**config.mk**
```make
export PLATFORM = asap7
export DESIGN_NAME = instruction_loader
export DESIGN_NICKNAME = d
export VERILOG_FILES = /design/src/rtl/instruction_loader.sv
export SDC_FILE = /design/constraint.sdc
export NUM_CORES = 1
export LEC_CHECK = 0
export BUFFER_PORTS_ARGS = -buffer_cell BUFx4_ASAP7_75t_R
export CAP_MARGIN = 10
export CORE_MARGIN = 2.5
export CORE_UTILIZATION = 35
export CORNER = TC
export CTS_CLUSTER_DIAMETER = 10
export CTS_CLUSTER_SIZE = 16
export DETAILED_ROUTE_END_ITERATION = 8
export PLACE_DENSITY = 0.66
export SYNTH_ARGS = -nofsm -noshare
export SYNTH_HDL_FRONTEND = slang
export SYNTH_SLANG_ARGS = --single-unit
```
**constraint.sdc**
```tcl
# times in ps, capacitances in fF
create_clock -name i_clk -period 431 [get_ports i_clk]
set_clock_uncertainty 20 [all_clocks]
set_input_delay 43.1 -clock i_clk [delete_from_list [all_inputs] [get_ports i_clk]]
set_output_delay 43.1 -clock i_clk [all_outputs]
set_load 1 [all_outputs]
```
**src/rtl/instruction_loader.sv**
```systemverilog
// instruction_loader: boot-time program loader.
// Packs a byte stream (valid/ready) big-endian into 32-bit words, writes them
// to consecutive instruction-memory word addresses starting at BASE_ADDR, and
// holds the fetch stage frozen (pcWrite/ifIdWrite) until the program is in.
// Optional feature: define INSTRUCTION_LOADER_CHECKSUM_EN to require a trailing
// 8-bit additive checksum byte before releasing the pipeline (CHECK/ERROR).
// All outputs are flops loaded from the next-state decode, so they are stable
// well before the negedge at which the fetch stage samples them.
module instruction_loader #(
  parameter int          ADDR_WIDTH = 8,
  parameter logic [31:0] BASE_ADDR  = 32'h0
) (
  input  logic                  i_clk,
  input  logic                  i_resetN,
  input  logic                  i_start,
  input  logic [ADDR_WIDTH:0]   i_programLength,
  input  logic [7:0]            i_byteIn,
  input  logic                  i_byteValid,
  output logic                  o_byteReady,
  output logic                  o_memWriteEnable,
  output logic [31:0]           o_memAddress,
  output logic [31:0]           o_memData,
  output logic                  o_pcWrite,
  output logic                  o_ifIdWrite,
  output logic                  o_loading,
  output logic                  o_done
);

  localparam logic [2:0] S_IDLE    = 3'd0;
  localparam logic [2:0] S_RECEIVE = 3'd1;
  localparam logic [2:0] S_WRITE   = 3'd2;
  localparam logic [2:0] S_CHECK   = 3'd3;
  localparam logic [2:0] S_RUN     = 3'd4;
  localparam logic [2:0] S_ERROR   = 3'd5;

`ifdef INSTRUCTION_LOADER_CHECKSUM_EN
  localparam logic [2:0] S_FINAL = S_CHECK;
`else
  localparam logic [2:0] S_FINAL = S_RUN;
`endif

  // Largest legal program: 2^ADDR_WIDTH words.
  localparam logic [ADDR_WIDTH:0] MAX_LEN = {1'b1, {ADDR_WIDTH{1'b0}}};

  logic [2:0]          r_state;
  logic [1:0]          r_byteCnt;
  logic [ADDR_WIDTH:0] r_index;
  logic [ADDR_WIDTH:0] r_len;
  logic [31:0]         r_word;
  logic [7:0]          r_csum;

  logic [2:0]          w_next;
  logic                w_fire;
  logic                w_startOk;
  logic [ADDR_WIDTH:0] w_lenClamp;
  logic [ADDR_WIDTH:0] w_idxInc;
  logic [31:0]         w_asm;

  assign w_fire     = i_byteValid & o_byteReady;
  assign w_startOk  = i_start & ((r_state == S_IDLE) | (r_state == S_RUN) |
                                 (r_state == S_ERROR));
  assign w_lenClamp = (i_programLength > MAX_LEN) ? MAX_LEN : i_programLength;
  assign w_idxInc   = r_index + 1'b1;

  // Assembly register with the incoming byte merged in at its big-endian slot,
  // so the 4th byte is already part of the word written in WRITE.
  always_comb begin
    w_asm = r_word;
    case (r_byteCnt)
      2'd0: w_asm[31:24] = i_byteIn;
      2'd1: w_asm[23:16] = i_byteIn;
      2'd2: w_asm[15:8]  = i_byteIn;
      default: w_asm[7:0] = i_byteIn;
    endcase
  end

  // Next-state decode of the load session.
  always_comb begin
    w_next = r_state;
    case (r_state)
      S_IDLE, S_RUN, S_ERROR: begin
        if (w_startOk) w_next = (w_lenClamp != '0) ? S_RECEIVE : S_FINAL;
      end
      S_RECEIVE: begin
        if (w_fire && (r_byteCnt == 2'd3)) w_next = S_WRITE;
      end
      S_WRITE: begin
        w_next = (w_idxInc == r_len) ? S_FINAL : S_RECEIVE;
      end
`ifdef INSTRUCTION_LOADER_CHECKSUM_EN
      S_CHECK: begin
        if (w_fire) w_next = (i_byteIn == r_csum) ? S_RUN : S_ERROR;
      end
`endif
      default: w_next = S_IDLE;
    endcase
  end

  // Session state, datapath registers and registered outputs.
  always_ff @(posedge i_clk) begin
    if (!i_resetN) begin
      r_state          <= S_IDLE;
      r_byteCnt        <= '0;
      r_index          <= '0;
      r_len            <= '0;
      r_word           <= '0;
      r_csum           <= '0;
      o_byteReady      <= 1'b0;
      o_memWriteEnable <= 1'b0;
      o_memAddress     <= BASE_ADDR;
      o_memData        <= '0;
      o_pcWrite        <= 1'b0;
      o_ifIdWrite      <= 1'b0;
      o_loading        <= 1'b0;
      o_done           <= 1'b0;
    end else begin
      r_state <= w_next;
      if (w_startOk) begin
        r_len     <= w_lenClamp;
        r_index   <= '0;
        r_csum    <= '0;
        r_byteCnt <= '0;
      end
      if ((r_state == S_RECEIVE) && w_fire) begin
        r_word    <= w_asm;
        r_byteCnt <= r_byteCnt + 2'd1;
        r_csum    <= r_csum + i_byteIn;
      end
      if (r_state == S_WRITE) r_index <= w_idxInc;

      o_byteReady      <= (w_next == S_RECEIVE) | (w_next == S_CHECK);
      o_memWriteEnable <= (w_next == S_WRITE);
      if (w_next == S_WRITE) begin
        // Byte address wraps modulo 2^32.
        o_memAddress <= BASE_ADDR + (32'(r_index) << 2);
        o_memData    <= w_asm;
      end
      o_pcWrite   <= (w_next == S_RUN);
      o_ifIdWrite <= (w_next == S_RUN);
      o_loading   <= (w_next == S_RECEIVE) | (w_next == S_WRITE) |
                     (w_next == S_CHECK);
      o_done      <= (w_next == S_RUN) && (r_state != S_RUN);
    end
  end

endmodule

```
==> results of run 1 <==
## cells in the final DEF (no fill, tap or decap), drive strengths merged, types with 2 or more instances in the layout
master / Yosys / routed
INV: 65 / 70
AO32: 2 / 2
OAI21: 5 / 5
OA211: 47 / 47
OR3: 13 / 13
DFFHQN: 92 / 92
AND3: 17 / 17
OR5: 3 / 3
XOR2: 5 / 5
AND2: 28 / 28
BUF: 58 / 103
NOR3: 3 / 3
NAND2: 46 / 46
OA21: 11 / 11
AO21: 35 / 35
AOI21: 17 / 17
OR2: 3 / 3
OR4: 10 / 10
AND4: 4 / 4
OAI22: 2 / 2
XNOR2: 5 / 5
NOR2: 10 / 10
TIELO: 1 / 23
## metal layers
| metal | global-route usage, % | vias up | share of wire, % | wire length (um) |
|---|---|---|---|---|
| M7 | 0 | - | 0 | 0 |
| M6 | 0 | 0 | 0 | 0 |
| M5 | 1.34 | 0 | 3.7 | 47 |
| M4 | 2.66 | 57 | 9.5 | 122 |
| M3 | 8.76 | 201 | 48 | 612 |
| M2 | 9.37 | 2222 | 39 | 503 |
| M1 | - | 1702 | - | - |
## report_power, final
group          switching [mW]  internal (mW)  total [mW]  leakage (nW)
combinational          0.0202         0.0187      0.0389          50.9
clock                  0.0885         0.0466       0.135          1.71
sequential            0.00270          0.255       0.258          20.2
total                   0.111          0.321       0.432          72.8
## logic make-up after synthesis
logic type | count (synthesis) | synth area share [%]
other | 1 | 0.0703
xor gates and xnor gates | 10 | 2.60
buffers and inverters | 123 | 11.8
AOI/OAI and AO/OA | 122 | 21.5
DFF | 92 | 43.1
and+or+nand+nor | 139 | 20.8
## per-stage QoR
| stage | worst slack [ps] | hold slack [ps] | utilization, % | power (mW) |
|---|---|---|---|---|
| 6_report | 52.1 | 2.20 | 41.8 | 0.432 |
| 5_1_grt | 42.0 | 0.675 | 41.8 | 0.444 |
| 4_1_cts | 52.9 | 0.126 | 41.7 | 0.434 |
| 3_5_place_dp | 59.1 | 33.2 | 40.2 | 0.305 |
| 3_3_place_gp | 66.1 | 32.8 | 40.2 | 0.305 |
| 2_1_floorplan | 78.7 | 31.4 | - | 0.299 |
## flip-flops by register name (all words and copies together) (netlist names)
name	count
o_byteReady	1
o_loading	1
o_ifIdWrite	1
r_word	24
o_done	1
r_byteCnt	2
o_memAddress	9
r_len	9
r_state	3
o_memData	32
r_index	9
## final timing paths
| check | endpoint | slack (ps) | cells past startpoint |
|---|---|---|---|
| worst min register to register | o_memData[17] | 32 | 1 |
| worst min-delay path | r_len[8] | 2 | 3 |
| worst max register to register | o_memData[28] | 52 | 6 |
| worst max-delay path | o_memData[28] | 52 | 6 |
## layout make-up
cell class                      count  share of cell area, %
Clock inverter                      5                  0.649
Multi-Input combinational cell    271                   38.9
Timing Repair Buffer               93                   12.5
Inverter                           65                   3.97
Tap cell                           96                   3.89
Sequential cell                    92                   37.3
Tie cell                           23                   1.40
Clock buffer                       10                   1.38
## critical path, delay by kind of cell (launching register included)
kind / cells / cell delay (ps)
flops: 1 / 73
simple gates: 3 / 163
buf+inv: 2 / 78
compound gates: 1 / 35
## timing repair
action,4_1_cts,5_1_grt
endpoints found under the hold margin,31,1
setup endpoints to repair,0,0
hold buffers,15,1
resized for setup,0,0
==> results.sh, run 1 <==
export IMPL_drc=0
export IMPL_die_w_um=18.3
export IMPL_multi_input_area_um2=28.0
export IMPL_nFillCells=841
export IMPL_dpl_cell_count=624
export IMPL_synth_area_per_cell_um2=0.128
export IMPL_drtIter0Drc=70
export IMPL_run_status="finished clean"
export IMPL_arrival_ps=421
export IMPL_max_vdd_ir_drop_mv=1.55
export IMPL_io_pins=91
export IMPL_synth_top_area_share_pct=43.1
export IMPL_cts_buffers=9
export IMPL_cp_end_kind="register"
export IMPL_critPathMaxFanout=19
export IMPL_yosysMostFrequentCell="DFFHQNx1"
export IMPL_fin_crit_sh_pct=87.9
export IMPL_syn_inst=487
export IMPL_gp_congestion=0.508
export IMPL_wl_per_cell_um=1.96
export IMPL_h_tree_depth=3
export IMPL_antenna_cells=0
export IMPL_portBuffers=67
export IMPL_grt_usage_pct=4.53
export IMPL_hp_start="i_programLength[8]"
export IMPL_grt_pass1_vias=3840
export IMPL_hold_viol_final=0
export IMPL_clkTransAtPathRegs_ps=27
export IMPL_nets=576
export IMPL_ys_warn_count=1
export IMPL_post_dp_cell_area_um2=69.3
export IMPL_cp_startpoint="r_state[1]"
export IMPL_fin_cells=655
export IMPL_yosys_top_cells_area="DFFHQNx1 (43%), OA211x2 (8.8%), NAND2x1 (6.5%)"
export IMPL_tns_ps=0
export IMPL_num_rows=48
export IMPL_p_leak_nw=72.8
export IMPL_rsz0062_at_grt="false"
export IMPL_min_period_ps=379
export IMPL_synth_seq_area_share_pct=43.1
export IMPL_drtAntennaViolNets=0
export IMPL_core_area_um2=172
export IMPL_r2r_start="r_state[1]"
export IMPL_vias=4182
export IMPL_max_clock_path_buffers=2
export IMPL_required_ps=473
export IMPL_clk_latency_ps=68
export IMPL_fin_area_um2=71.9
export IMPL_slowest_stage="OR5x1"
export IMPL_grt_pass1_wl_mm=1.97
export IMPL_dr_pass1_iters=4
export IMPL_fmax_mhz=2640
export IMPL_clock_sinks=92
export IMPL_crit_chain="INVx1, OR5x1, NOR3x1, BUFx3, NAND2x1, OA211x2"
export IMPL_worstMarginPinSlew_ps=151
export IMPL_synth_common_cells="DFFHQNx1 (92), INVx1 (64), BUFx2 (52)"
export IMPL_die_height_um=18.3
export IMPL_cpPeakStageDelay_ps=76
export IMPL_slew_headroom_pct=52.7
export IMPL_synthFlopType="DFFHQNx1"
export IMPL_grt_overflow=0
export IMPL_layout_drive_gt1_share_pct=37.7
export IMPL_grt_start_max_net_pins=74
export IMPL_final_max_slew_violation_count=0
export IMPL_cts_tree="built"
export IMPL_hpwl_um=987
export IMPL_drt_total_wl_mm=1.29
export IMPL_die_area_um2=336
export IMPL_detail_route_vias_per_cell=6.38
export IMPL_ys_seq_elements=92
export IMPL_cts_setup_buffers=0
export IMPL_p_per_area_nw_per_um2=6010
export IMPL_syn_area_um2=62.2
export IMPL_synth_area_leader_cell="DFFHQNx1"
export IMPL_final_seq_area_um2=26.8
export IMPL_syn_to_final_growth_pct=15.6
export IMPL_setup_viol=0
export IMPL_min_path_type="in2reg"
export IMPL_clockRootBuffer="BUFx4"
export IMPL_criticalPathCategory="reg2reg"
export IMPL_start_util_pct=36.1
export IMPL_cap_violations=0
export IMPL_async_flop_share_pct=0
export IMPL_ys_types=33
export IMPL_worst_setup_path_start_kind="register"
(Power assumes the default switching activity.)
==> run 2, diff against run 1 <==
--- a/config.mk
+++ b/config.mk
@@ -5,8 +5,10 @@
 export SDC_FILE = /design/constraint.sdc
 export NUM_CORES = 1
 export LEC_CHECK = 0
+export ABC_AREA = 1
 export BUFFER_PORTS_ARGS = -buffer_cell BUFx4_ASAP7_75t_R
 export CAP_MARGIN = 10
+export CORE_ASPECT_RATIO = 1.2
 export CORE_MARGIN = 2.5
 export CORE_UTILIZATION = 35
 export CORNER = TC
==> results.sh, run 2 <==
export IMPL_path_common_cell="NAND2x1"
export IMPL_criticalPathCategory="reg2reg"
export IMPL_portBuffers=67
export IMPL_syn_area_um2=65.5
export IMPL_vias=4420
export IMPL_largest_register_ff_count=32
export IMPL_slowest_stage="DFFHQNx1"
export IMPL_async_flop_share_pct=0
export IMPL_critical_path_buf_inv_count=1
export IMPL_sw_frac_of_total_pct=28.0
export IMPL_ys_seq_elements=92
export IMPL_max_vdd_ir_drop_mv=1.66
export IMPL_worst_setup_path_start_kind="register"
export IMPL_combPwrFrac_pct=10.7
export IMPL_dpl_cell_count=678
export IMPL_cp_end_kind="register"
export IMPL_slew_headroom_pct=52.7
export IMPL_fin_cells=710
export IMPL_cap_violations=0
export IMPL_gp_congestion=0.515
export IMPL_synth_seq_area_share_pct=41.0
export IMPL_core_area_um2=181
export IMPL_fin_crit_sh_pct=82.8
export IMPL_hp_start="i_programLength[3]"
export IMPL_drtAntennaViolNets=0
export IMPL_arrival_ps=391
export IMPL_hold_depth=4
export IMPL_synthFlopType="DFFHQNx1"
export IMPL_layout_common_cells="DFFHQNx1 (92), INVx1 (79), BUFx4 (76), AO21x1 (52), NOR2x1 (39)"
export IMPL_yosysMostFrequentCell="DFFHQNx1"
export IMPL_num_rows=54
export IMPL_clkTransAtPathRegs_ps=29
export IMPL_dr_pass1_iters=3
export IMPL_rsz0062_at_grt="false"
export IMPL_hpwl_mm=1.07
export IMPL_worstMarginPinSlew_ps=151
export IMPL_clk_latency_ps=68
export IMPL_drc=0
export IMPL_grt_pass1_vias=4274
export IMPL_clock_sinks=92
export IMPL_p_int_uw=330
export IMPL_die_w_um=17.5
export IMPL_cts_tree="built"
export IMPL_path_delay_family="simple AND/OR/NAND/NOR gates"
export IMPL_grt_pass1_wl_mm=2.22
export IMPL_h_tree_depth=3
export IMPL_max_clock_path_buffers=2
export IMPL_setup_viol=0
export IMPL_cts_buffers=9
export IMPL_final_max_slew_violation_count=0
export IMPL_cts_resized=0
export IMPL_drt_total_wl_mm=1.44
export IMPL_grt_start_max_net_pins=56
export IMPL_p_clk_share_pct=32.2
export IMPL_top_regs="o_memData (32), r_word (24)"
export IMPL_synth_common_cells="DFFHQNx1 (92), INVx1 (79), AO21x1 (52)"
export IMPL_required_ps=465
export IMPL_grt_overflow=0
export IMPL_wl_per_cell_um=2.03
export IMPL_fmax_mhz=2800
export IMPL_reg2reg_depth=11
export IMPL_clockRootBuffer="BUFx4"
export IMPL_nets=618
export IMPL_syn_to_final_growth_pct=16.2
export IMPL_p_per_area_nw_per_um2=6030
export IMPL_crit_chain="NOR2x2, NAND2x2, NOR2x2, INVx1, NAND2x1, XOR2x2, NAND3x1, OAI21x1, NAND2x1, NAND2x1, OAI21x1"
export IMPL_top_register="o_memData"
export IMPL_synth_area_leader_cell="DFFHQNx1"
export IMPL_critPathMaxFanout=7
export IMPL_power_uw=459
export IMPL_ys_types=33
export IMPL_r2r_end="o_loading"
export IMPL_min_period_ps=357
export IMPL_grt_usage_pct=4.98
export IMPL_start_util_pct=36.2
export IMPL_synth_area_per_cell_um2=0.124
export IMPL_cpPeakStageDelay_ps=80
export IMPL_netSwitchingPower_uw=129
export IMPL_cts_setup_buffers=0
export IMPL_worst_r2r_setup_slack_ps=74
export IMPL_synth_top_area_share_pct=41.0
export IMPL_die_height_um=20.0
export IMPL_seq_power_share_pct=57.1
export IMPL_io_pins=91
export IMPL_hold_viol_final=0
export IMPL_die_area_um2=350
export IMPL_antenna_cells=0
export IMPL_yosys_top_cells_area="DFFHQNx1 (41%), AO21x1 (6.9%), INVx1 (5.3%)"
export IMPL_tns_ps=0
export IMPL_min_path_type="in2reg"
export IMPL_ys_warn_count=1
export IMPL_final_common_cell="DFFHQNx1"
export IMPL_p_leak_nw=73.0
export IMPL_r2r_start="r_index[1]"
export IMPL_run_status="finished clean"
export IMPL_layout_drive_gt1_share_pct=30.2
export IMPL_ctsHoldBuffers=13
export IMPL_syn_inst=527
export IMPL_min_to="r_len[3]"
export IMPL_drtIter0Drc=93
export IMPL_detail_route_vias_per_cell=6.23
-- run 2: changes by cell type in the layout (fill, tap and decap cells not counted), moves of 5 or more --
cell,before,now
NAND2x1,46,26
OAI21x1,5,24
OR3x1,13,20
OA21x2,11,32
INVx1,64,79
OA211x2,47,11
AND3x1,17,12
AO21x1,35,52
AO22x1,0,12
AND2x2,28,19
OR4x1,9,2
AOI21x1,17,24
NOR2x1,10,39
-- run 2: how the worst max path moves through the flow --
stage | startpoint | end | cells past startpoint
global placement | r_index[1] | o_loading | 11
floorplan | r_index[1] | o_loading | 10
detailed placement | r_index[1] | o_loading | 11
CTS | r_state[0] | o_done | 8
global route | r_index[1] | o_loading | 11
finish | r_index[1] | o_loading | 11
-- run 2: cell families (layout without fill, tap and decap cells) --
group	after synthesis	after routing	synth area share (%)
compound gates	160	160	25.8
xor+xnor	7	7	1.74
buf+inv	134	187	12.2
flops	92	92	41.0
other cells	1	23	0.0668
simple gates	133	133	19.3
-- run 2: tightest hold or removal path, stage by stage --
cell and delay [ps]:
BUFx2 15, BUFx4 24, AO22x1 19, AND2x2 18
-- run 2: final cells by class --
| cell class | count | area (um^2) |
|---|---|---|
| fill | 893 | 105 |
| multi-input combinational | 300 | 30.6 |
| sequential | 92 | 26.8 |
| timing repair buffer | 88 | 8.44 |
| inverter | 83 | 3.76 |
| tap | 108 | 3.15 |
| clock inverter | 6 | 1.30 |
| tie | 23 | 1.01 |
| clock buffer | 10 | 0.991 |
-- run 2: power groups by stage --
stage	Sequential, mW	Clock (mW)	Combinational, mW
after global routing	0.262	0.159	0.0519
after floorplan	0.273	0	0.0392
final	0.262	0.148	0.0490
after CTS	0.262	0.150	0.0484
after detailed placement	0.273	0	0.0462
after global placement	0.273	0	0.0458
-- run 2: metal layers --
layer  GRT usage (%)  wire length [um]
M7                 0                 0
M6                 0                 0
M5              1.62                70
M4              3.05               151
M3              10.3               708
M2              9.30               512
-- run 2: metrics by stage --
stage / area [um^2] / hold WS [ps] / setup WS [ps] / utilization, %
final: 76.1 / 14.1 / 74.2 / 42.0
after global routing: 76.1 / 10.4 / 60.1 / 42.0
after CTS: 75.9 / 1.21 / 73.1 / 41.9
after detailed placement: 72.7 / 32.8 / 76.1 / 40.1
after global placement: 72.7 / 32.3 / 81.6 / 40.1
after floorplan: 66.5 / 31.3 / 97.7 / -
==> run 3, diff against run 2 <==
--- a/config.mk
+++ b/config.mk
@@ -5,7 +5,7 @@
 export SDC_FILE = /design/constraint.sdc
 export NUM_CORES = 1
 export LEC_CHECK = 0
-export ABC_AREA = 1
+export ABC_AREA = 0
 export BUFFER_PORTS_ARGS = -buffer_cell BUFx4_ASAP7_75t_R
 export CAP_MARGIN = 10
 export CORE_ASPECT_RATIO = 1.2
@@ -15,7 +15,7 @@
 export CTS_CLUSTER_DIAMETER = 10
 export CTS_CLUSTER_SIZE = 16
 export DETAILED_ROUTE_END_ITERATION = 8
-export PLACE_DENSITY = 0.66
+export PLACE_DENSITY = 0.68
 export SYNTH_ARGS = -nofsm -noshare
 export SYNTH_HDL_FRONTEND = slang
 export SYNTH_SLANG_ARGS = --single-unit
==> constraint.sdc (replaced) <==
# times in ps, capacitances in fF
create_clock -name i_clk -period 300 [get_ports i_clk]
set_clock_uncertainty 20 [all_clocks]
set_input_delay 30 -clock i_clk [delete_from_list [all_inputs] [get_ports i_clk]]
set_output_delay 30 -clock i_clk [all_outputs]
set_load 1 [all_outputs]
==> results.sh, run 3 (synthesized netlist as in run 1, its figures left out) <==
export IMPL_cap_violations=0
export IMPL_die_w_um=17.2
export IMPL_cts_tree="built"
export IMPL_arrival_ps=359
export IMPL_clock_sinks=92
export IMPL_wl_m3_um=708
export IMPL_violations="negative setup slack"
export IMPL_p_per_area_nw_per_um2=8880
export IMPL_drtAntennaViolNets=0
export IMPL_fin_crit_sh_pct=108
export IMPL_slew_headroom_pct=62.1
export IMPL_m4_length_um=130
export IMPL_syn_to_final_growth_pct=26.5
export IMPL_cts_buffers=9
export IMPL_r2r_start="r_index[4]"
export IMPL_io_pins=91
export IMPL_rsz0062_at_grt="true"
export IMPL_core_area_um2=173
export IMPL_run_status="finished, violations left"
export IMPL_num_rows=53
export IMPL_wl_m2_um=519
export IMPL_drtIter0Drc=90
export IMPL_die_height_um=19.6
export IMPL_hp_start="i_programLength[8]"
export IMPL_min_path_type="in2reg"
export IMPL_detail_route_vias_per_cell=6.09
export IMPL_layout_drive_gt1_share_pct=45.1
export IMPL_largest_register_ff_count=32
export IMPL_grt_pass1_vias=4258
export IMPL_tns_ps=-77.1
export IMPL_dr_pass1_iters=3
export IMPL_fin_area_um2=78.7
export IMPL_clockRootBuffer="BUFx4"
export IMPL_grt_overflow=0
export IMPL_critPathMaxFanout=5
export IMPL_criticalPathCategory="reg2reg"
export IMPL_fmax_mhz=3080
export IMPL_cp_end_kind="register"
export IMPL_grt_start_max_net_pins=56
export IMPL_worst_setup_path_start_kind="register"
export IMPL_final_max_slew_violation_count=0
export IMPL_clk_latency_ps=67
export IMPL_min_to="r_len[8]"
export IMPL_hold_depth=4
export IMPL_gp_congestion=0.537
export IMPL_antenna_cells=0
export IMPL_final_common_cell="DFFHQNx1"
export IMPL_crit_chain="OR5x1, OR4x1, XNOR2x1, AO211x2, OAI21x1, AND5x2"
export IMPL_nets=635
export IMPL_h_tree_depth=3
export IMPL_grt_pass1_wl_mm=2.22
export IMPL_max_vdd_ir_drop_mv=2.79
export IMPL_post_dp_cell_area_um2=72.7
export IMPL_wl_per_cell_um=1.95
export IMPL_setup_viol=5
export IMPL_grt_usage_pct=5.13
export IMPL_slowest_stage="OR5x1"
export IMPL_r2r_end="o_done"
export IMPL_hold_ws_ps=3.75
export IMPL_min_period_ps=325
export IMPL_clkTransAtPathRegs_ps=29
export IMPL_max_clock_path_buffers=2
export IMPL_cpPeakStageDelay_ps=66
export IMPL_worst_r2r_setup_slack_ps=-25
export IMPL_worst_slack_ps=-24.7
export IMPL_die_area_um2=336
export IMPL_top_register="o_memData"
export IMPL_start_util_pct=35.9
export IMPL_reg2reg_depth=6
export IMPL_top_regs="o_memData (32), r_word (24)"
export IMPL_hpwl_mm=1.07
export IMPL_vias=4407
export IMPL_required_ps=334
export IMPL_hold_viol_final=0
export IMPL_worstMarginPinSlew_ps=121
export IMPL_p_leak_nw=85.0
export IMPL_drc=0
export IMPL_portBuffers=67
export IMPL_pre_cts_slack_ps=-30.5
export IMPL_layout_common_cells="DFFHQNx1 (92), BUFx4 (76), INVx1 (63), OA211x2 (47), NAND2x1 (41)"
export IMPL_top_layer_used="M5"
export IMPL_drt_total_wl_mm=1.41
==> run 3: cell types whose count changed in the layout (fill, tap and decap cells not counted), sizes merged, moves of 8 or more <==
cell   previous run  this run
INV              86        69
AO21             52        35
BUF              98       163
AND2             19        28
OA211            11        47
NOR2             42        10
NAND2            28        46
OR4               2        10
AO22             12         0
OA21             32        11
OAI21            24         5
==> run 3: where the power goes <==
| part | total, mW | leakage (nW) | internal [mW] | switching, mW |
|---|---|---|---|---|
| clock | 0.262 | 3.07 | 0.129 | 0.133 |
| sequential | 0.371 | 20.2 | 0.367 | 0.00386 |
| combinational | 0.0658 | 61.7 | 0.0335 | 0.0322 |
| total | 0.699 | 85.0 | 0.530 | 0.169 |
==> run 3: per-layer routing <==
| metal | global-route usage [%] | vias up |
|---|---|---|
| M1 | - | 1820 |
| M4 | 2.42 | 57 |
| M7 | 0 | - |
| M3 | 10.9 | 217 |
| M6 | 0 | 0 |
| M5 | 1.50 | 0 |
| M2 | 10.0 | 2313 |
==> run 3: how the worst max path moves through the flow <==
stage	startpoint	to	slack, ps	cells after the start
after CTS	r_index[0]	o_done	-25	6
final	r_index[4]	o_done	-25	6
after global routing	r_index[4]	o_done	-31	6
after floorplan	r_index[1]	o_done	-44	8
after detailed placement	r_index[4]	o_done	-30	6
after global placement	r_index[4]	o_done	-22	6
==> run 3: final cells by class <==
type	count	area (um^2)
timing repair buffer	152	14.2
clock buffer	11	1.79
tap	106	3.09
clock inverter	4	0.437
tie	23	1.01
sequential	92	26.8
fill	837	94.4
multi-input combinational	271	28.4
inverter	65	2.87
==> run 3: worst max-delay path: cells and delay by family, from the launching register on <==
kind | cells | cell delay, ps
AO/OA/AOI/OAI | 2 | 50
XOR/XNOR | 1 | 25
flip-flops | 1 | 57
AND/OR/NAND/NOR | 3 | 158
==> run 3: stage by stage <==
step                total power [mW]  std cells  util, %
finish                         0.699        724     45.5
global route                   0.718        724     45.5
CTS                            0.701        717     45.1
detailed placement             0.443        661     42.0
global placement               0.442        661     42.0
floorplan                      0.432        509        -
==> run 3: repair_timing <==
item | CTS | global route
hold endpoints to repair | 39 | 5
setup endpoints to repair | 20 | 15
hold buffers | 33 | 5
resized for setup | 0 | 1
setup buffers | 8 | 2
cloned | 0 | 0
pin swaps | 3 | 7
